File: config.mk
export PLATFORM = asap7
export DESIGN_NAME = uart_rx_fifo
export DESIGN_NICKNAME = d
export VERILOG_FILES = /design/src/rtl/uart_rx_fifo.sv
export SDC_FILE = /design/constraint.sdc
export NUM_CORES = 1
export LEC_CHECK = 0
export BUFFER_PORTS_ARGS = -buffer_cell BUFx2_ASAP7_75t_R
export CAP_MARGIN = 20
export CORE_MARGIN = 1.5
export CORE_UTILIZATION = 40
export CORNER = BC
export CTS_BUF_LIST = BUFx16f_ASAP7_75t_R
export CTS_CLUSTER_SIZE = 16
export DETAILED_ROUTE_END_ITERATION = 16
export RECOVER_POWER = 25
export SETUP_SLACK_MARGIN = 15.0
export SLEW_MARGIN = 10
export SYNTH_ARGS = -nofsm -noshare
export SYNTH_HDL_FRONTEND = slang
export SYNTH_SLANG_ARGS = --single-unit
File: constraint.sdc
# times in ps, capacitances in fF
create_clock -name clk -period 250 [get_ports clk]
set_clock_uncertainty 15 [all_clocks]
set_input_delay 12.5 -clock clk [delete_from_list [all_inputs] [get_ports clk]]
set_output_delay 12.5 -clock clk [all_outputs]
set_load 0.5 [all_outputs]
File: src/rtl/uart_rx_fifo.sv
// 8N1 UART receiver with mid-bit sampling, stop-bit check and a small receive FIFO.
// Optional even-parity checking is enabled by defining UART_RX_PARITY_EN.
module uart_rx_fifo #(
  parameter int unsigned CLKS_PER_BIT = 6,
  parameter int unsigned FIFO_DEPTH   = 4
) (
  input  logic       clk,
  input  logic       rst_n,
  input  logic       rx,
  output logic [7:0] rx_data,
  output logic       rx_valid,
  input  logic       rx_ready,
  input  logic       clr_err,
  output logic       frame_err,
  output logic       overrun,
`ifdef UART_RX_PARITY_EN
  output logic       parity_err,
`endif
  output logic       busy
);

  localparam int unsigned CW = (CLKS_PER_BIT > 1) ? $clog2(CLKS_PER_BIT) : 1;
  localparam int unsigned AW = $clog2(FIFO_DEPTH);
  localparam int unsigned NW = AW + 1;
  localparam logic [CW-1:0] CNT_LAST = CW'(CLKS_PER_BIT - 1);
  localparam logic [CW-1:0] CNT_MID  = CW'(CLKS_PER_BIT / 2 - 1);

  typedef enum logic [2:0] {
    IDLE      = 3'd0,
    START     = 3'd1,
    DATA      = 3'd2,
`ifdef UART_RX_PARITY_EN
    PARITY    = 3'd5,
`endif
    STOP      = 3'd3,
    WAIT_IDLE = 3'd4
  } state_t;

  state_t        state, state_nxt;
  logic          rx_meta, rx_s, rx_prev;
  logic [CW-1:0] cnt, cnt_nxt;
  logic [2:0]    bit_idx, bit_nxt;
  logic [7:0]    shreg, shreg_nxt;
  logic          push_req, frame_set;
`ifdef UART_RX_PARITY_EN
  logic          parity_set;
`endif

  logic [7:0]    mem [FIFO_DEPTH];
  logic [AW-1:0] wr_ptr, rd_ptr, rd_ptr_nxt;
  logic [NW-1:0] count, count_nxt, count_after_pop;
  logic          pop, full, do_push, ovr_set;
  logic [7:0]    head_nxt;

  // Two-flop synchronizer; the extra flop gives the previous sample for edge detect.
  always_ff @(posedge clk or negedge rst_n) begin
    if (!rst_n) begin
      rx_meta <= 1'b1;
      rx_s    <= 1'b1;
      rx_prev <= 1'b1;
    end else begin
      rx_meta <= rx;
      rx_s    <= rx_meta;
      rx_prev <= rx_s;
    end
  end

  always_ff @(posedge clk or negedge rst_n) begin
    if (!rst_n) begin
      state   <= IDLE;
      cnt     <= '0;
      bit_idx <= '0;
      shreg   <= '0;
      busy    <= 1'b0;
    end else begin
      state   <= state_nxt;
      cnt     <= cnt_nxt;
      bit_idx <= bit_nxt;
      shreg   <= shreg_nxt;
      busy    <= (state_nxt != IDLE);
    end
  end

  always_comb begin
    state_nxt = state;
    cnt_nxt   = cnt;
    bit_nxt   = bit_idx;
    shreg_nxt = shreg;
    push_req  = 1'b0;
    frame_set = 1'b0;
`ifdef UART_RX_PARITY_EN
    parity_set = 1'b0;
`endif
    case (state)
      IDLE: begin
        if (rx_prev && !rx_s) begin
          cnt_nxt   = '0;
          state_nxt = START;
        end
      end
      START: begin
        if (cnt == CNT_MID) begin
          cnt_nxt   = '0;
          bit_nxt   = '0;
          state_nxt = rx_s ? IDLE : DATA;
        end else begin
          cnt_nxt = cnt + CW'(1);
        end
      end
      DATA: begin
        if (cnt == CNT_LAST) begin
          cnt_nxt   = '0;
          shreg_nxt = {rx_s, shreg[7:1]};
          bit_nxt   = bit_idx + 3'd1;
          if (bit_idx == 3'd7) begin
`ifdef UART_RX_PARITY_EN
            state_nxt = PARITY;
`else
            state_nxt = STOP;
`endif
          end
        end else begin
          cnt_nxt = cnt + CW'(1);
        end
      end
`ifdef UART_RX_PARITY_EN
      PARITY: begin
        if (cnt == CNT_LAST) begin
          cnt_nxt    = '0;
          parity_set = ^{shreg, rx_s};
          state_nxt  = STOP;
        end else begin
          cnt_nxt = cnt + CW'(1);
        end
      end
`endif
      STOP: begin
        if (cnt == CNT_LAST) begin
          cnt_nxt = '0;
          if (rx_s) begin
            push_req  = 1'b1;
            state_nxt = IDLE;
          end else begin
            frame_set = 1'b1;
            state_nxt = WAIT_IDLE;
          end
        end else begin
          cnt_nxt = cnt + CW'(1);
        end
      end
      WAIT_IDLE: begin
        if (rx_s) state_nxt = IDLE;
      end
      default: state_nxt = IDLE;
    endcase
  end

  // FIFO control; a push into a full FIFO is accepted only alongside a pop.
  always_comb begin
    pop             = rx_valid && rx_ready;
    full            = (count == NW'(FIFO_DEPTH));
    do_push         = push_req && (!full || pop);
    ovr_set         = push_req && full && !pop;
    count_after_pop = count - NW'(pop);
    count_nxt       = count_after_pop + NW'(do_push);
    rd_ptr_nxt      = rd_ptr + AW'(pop);
    if (count_nxt == '0) begin
      head_nxt = 8'h00;
    end else if (do_push && count_after_pop == '0) begin
      head_nxt = shreg;
    end else begin
      head_nxt = mem[rd_ptr_nxt];
    end
  end

  always_ff @(posedge clk) begin
    if (do_push) mem[wr_ptr] <= shreg;
  end

  always_ff @(posedge clk or negedge rst_n) begin
    if (!rst_n) begin
      wr_ptr   <= '0;
      rd_ptr   <= '0;
      count    <= '0;
      rx_valid <= 1'b0;
      rx_data  <= 8'h00;
    end else begin
      wr_ptr   <= wr_ptr + AW'(do_push);
      rd_ptr   <= rd_ptr_nxt;
      count    <= count_nxt;
      rx_valid <= (count_nxt != '0);
      rx_data  <= head_nxt;
    end
  end

  // Sticky error flags; a new event wins over a simultaneous clear.
  always_ff @(posedge clk or negedge rst_n) begin
    if (!rst_n) begin
      frame_err  <= 1'b0;
      overrun    <= 1'b0;
`ifdef UART_RX_PARITY_EN
      parity_err <= 1'b0;
`endif
    end else begin
      frame_err  <= frame_set | (frame_err & ~clr_err);
      overrun    <= ovr_set | (overrun & ~clr_err);
`ifdef UART_RX_PARITY_EN
      parity_err <= parity_set | (parity_err & ~clr_err);
`endif
    end
  end

endmodule

==> results.sh <==
export IMPL_drive_above_1_share_pct=30.68
export IMPL_slew_headroom_pct=71.29
export IMPL_p_leak_nw=35.21
export IMPL_grt_overflow=0
export IMPL_cts_tree="done"
export IMPL_synth_seq_area_share_pct=46.94
export IMPL_fin_total_pwr_mw=1.808
export IMPL_crit_arrival_ps=240
export IMPL_wirelength_um=897
export IMPL_hpwl_um=636.3
export IMPL_netlist_area_sq_um=51.38
export IMPL_slew_viol_final=0
export IMPL_start_util_pct=41.13
export IMPL_cts_buffers=9
export IMPL_clk_latency_ps=38
export IMPL_ys_ff_latch=71
export IMPL_reg2reg_from="cnt[1]$_DFFE_PN0P_"
export IMPL_die_area_sq_um=205.4
export IMPL_finalHoldViolCount=0
export IMPL_regToRegSetupSlack_ps=18
export IMPL_status="finished clean"
export IMPL_diodes=0
export IMPL_core_area_sq_um=124.9
export IMPL_switchingPower_uw=640.9
export IMPL_antenna_left=0
export IMPL_ys_warnings_count=1
export IMPL_vias=3236
export IMPL_gp_congestion=0.4969
export IMPL_synthFlopType="DFFASRHQNx1"
export IMPL_avgSynthCellArea_sq_um=0.1476
export IMPL_async_reset_ff_share_pct=54.93
export IMPL_die_x_um=14.33
export IMPL_final_setup_viol_count=0
export IMPL_track_usage_pct=5.371
export IMPL_timing_fmax_mhz=4312
export IMPL_seqCellArea_sq_um=24.12
export IMPL_reg2regPathDepth=6
export IMPL_grt_pass1_vias=3050
export IMPL_holdPathStages=5
export IMPL_port_buffers=16
export IMPL_yosys_area_top_type_share_pct=28.77
export IMPL_worstHoldStart="clr_err"
export IMPL_p_per_area_nw_per_um2=29770
export IMPL_yosysMostFrequentCell="AOI21x1"
export IMPL_worstPathMaxFanout=6
export IMPL_synth_cell_types=36
export IMPL_route_detailed_drc=0
export IMPL_clk_path_buf_depth=2
export IMPL_start_kind="flip-flop"
export IMPL_required_ps=258
export IMPL_critical_path_class="reg -> reg"
export IMPL_grt_pass1_wl_mm=1.450
export IMPL_peakVddDrop_mv=15.96
export IMPL_ctsHtreeMaxLevel=3
export IMPL_swShare_pct=35.46
export IMPL_clockPowerShare_pct=29.0
export IMPL_holdWs_ps=1.959
export IMPL_combPwrFrac_pct=35.7
export IMPL_ys_top_cells_by_count="41 x AOI21x1, 39 x DFFASRHQNx1, 38 x AND3x1, 37 x AND2x2, 32 x DFFHQNx1"
export IMPL_worst_slew_pin_slew_ps=91.87
export IMPL_min_path_type="in -> reg"
export IMPL_rsz0062_at_grt="true"
export IMPL_cts_sinks=71
export IMPL_vias_per_cell=6.358
export IMPL_tns_ps=0
export IMPL_die_y_um=14.33
export IMPL_timing_rr_end="count[1]$_DFF_PN0_"
export IMPL_drt_iter0_markers=21
export IMPL_io_pins=17
export IMPL_synthCells=348
export IMPL_synth_area_top_cells="DFFASRHQNx1 29%, DFFHQNx1 18%, AOI21x1 9.3%, AND3x1 6.5%, AND2x2 6.3%"
export IMPL_p_int_mw=1.167
export IMPL_core_rowCount=41
export IMPL_area_growth_pct=18.19
export IMPL_multiInputGateArea_sq_um=24.01
export IMPL_period_share_pct=92.76
export IMPL_min_to="frame_err$_DFF_PN0_"
export IMPL_cp_end_kind="flip-flop"
export IMPL_finalCriticalPeriod_ps=231.9
export IMPL_yosysTopAreaCell="DFFASRHQNx1"
export IMPL_maxCapViolations=0
export IMPL_wl_per_cell_um=1.762
export IMPL_drtPass1Iterations=2
export IMPL_nNetsFinal=428
export IMPL_power_frac_seq_pct=35.3
export IMPL_clockRootBuffer="BUFx16f"
export IMPL_grt_max_degree=25
export IMPL_path_clk_slew_ps=8
export IMPL_num_fill_cells=631
## stage by stage
step | instance area [sq um] | setup slack (ps) | util (%) | std cells
after CTS | 59.81 | 15.36 | 47.87 | 501
after detailed placement | 55.67 | 15.77 | 44.56 | 474
after global routing | 60.73 | 12.56 | 48.61 | 509
after global placement | 55.67 | 21.67 | 44.56 | 474
after floorplan | 53.04 | 27.00 | - | 386
final | 60.73 | 18.10 | 48.61 | 509
## placed cells by master, fill, tap and decap left out, drive strengths merged
| cell type | count |
|---|---|
| AOI22 | 1 |
| INV | 36 |
| AND4 | 6 |
| AO22 | 1 |
| AND2 | 37 |
| OR3 | 23 |
| OR4 | 4 |
| OA221 | 1 |
| TIEHI | 39 |
| XOR2 | 2 |
| NAND2 | 16 |
| XNOR2 | 5 |
| OA21 | 7 |
| AND3 | 39 |
| OR2 | 1 |
| NOR3 | 2 |
| AO32 | 1 |
| AND5 | 1 |
| OA22 | 1 |
| AOI211 | 17 |
| AO21 | 9 |
| BUF | 57 |
| DFFHQN | 32 |
| OAI21 | 2 |
| NOR2 | 7 |
| DFFASRHQN | 39 |
| AOI21 | 41 |
## logic make-up after synthesis
family	share of synthesized area (%)
simple gates	23.98
compound gates	19.98
flops	46.94
buf+inv	6.839
xor+xnor	2.185
other cells	0.08513
## per-layer routing
layer  vias up  GRT usage, %  part of all wire, %  routed length (um)
M1        1295             -                    -                   -
M3         108         10.82                   51                 461
M7           -             0                    0                   0
M5           2         1.605                  1.8                  16
M2        1811         11.99                   41                 364
M6           0             0                    0                   0
M4          20         1.799                  6.0                  54
## critical path: stages (launching register included)
cell,delay [ps]
DFFASRHQNx1,53
INVx1,17
OR3x1,28
OR3x2,39
OR3x1,25
OA21x2,14
XOR2x2,24
## timing repair
action	CTS	global route
endpoints found under the setup margin	0	23
setup buffers	0	7
gates resized for setup	0	2
hold buffers	12	0
hold endpoints to repair	39	0
## power groups by stage
| stage | combinational (mW) | sequential, mW | clock (mW) |
|---|---|---|---|
| detailed placement | 0.629 | 0.649 | 0 |
| CTS | 0.634 | 0.641 | 0.529 |
| floorplan | 0.582 | 0.600 | 0 |
| finish | 0.645 | 0.638 | 0.524 |
| global placement | 0.626 | 0.648 | 0 |
| global route | 0.682 | 0.647 | 0.541 |
## flip-flops by register name, summed over array words and instances, names as in the netlist, 2 cells and up
name	count
bit_idx	3
wr_ptr	2
cnt	3
mem	32
count	3
state	3
rd_ptr	2
rx_data	8
shreg	8
## worst max-delay path by stage
stage | start | end | slack, ps | cells after the start
global placement | cnt[1]$_DFFE_PN0P_ | rx_data[6]$_DFF_PN0_ | 22 | 6
CTS | cnt[2]$_DFFE_PN0P_ | rx_data[6]$_DFF_PN0_ | 15 | 6
floorplan | cnt[1]$_DFFE_PN0P_ | mem[3][0]$_DFFE_PP_ | 27 | 7
global route | cnt[1]$_DFFE_PN0P_ | count[1]$_DFF_PN0_ | 13 | 6
finish | cnt[1]$_DFFE_PN0P_ | count[1]$_DFF_PN0_ | 18 | 6
detailed placement | cnt[2]$_DFFE_PN0P_ | mem[2][6]$_DFFE_PP_ | 16 | 6
## final cells by class
cell class                 count  share of cell area (%)
tie                           39                   2.809
multi-input combinational    224                   39.54
clock inverter                 6                  0.6242
timing repair buffer          48                   6.242
clock buffer                   9                   4.754
inverter                      30                   2.377
sequential                    71                   39.71
tap                           82                   3.938
Power figures use the tool's default switching activity.
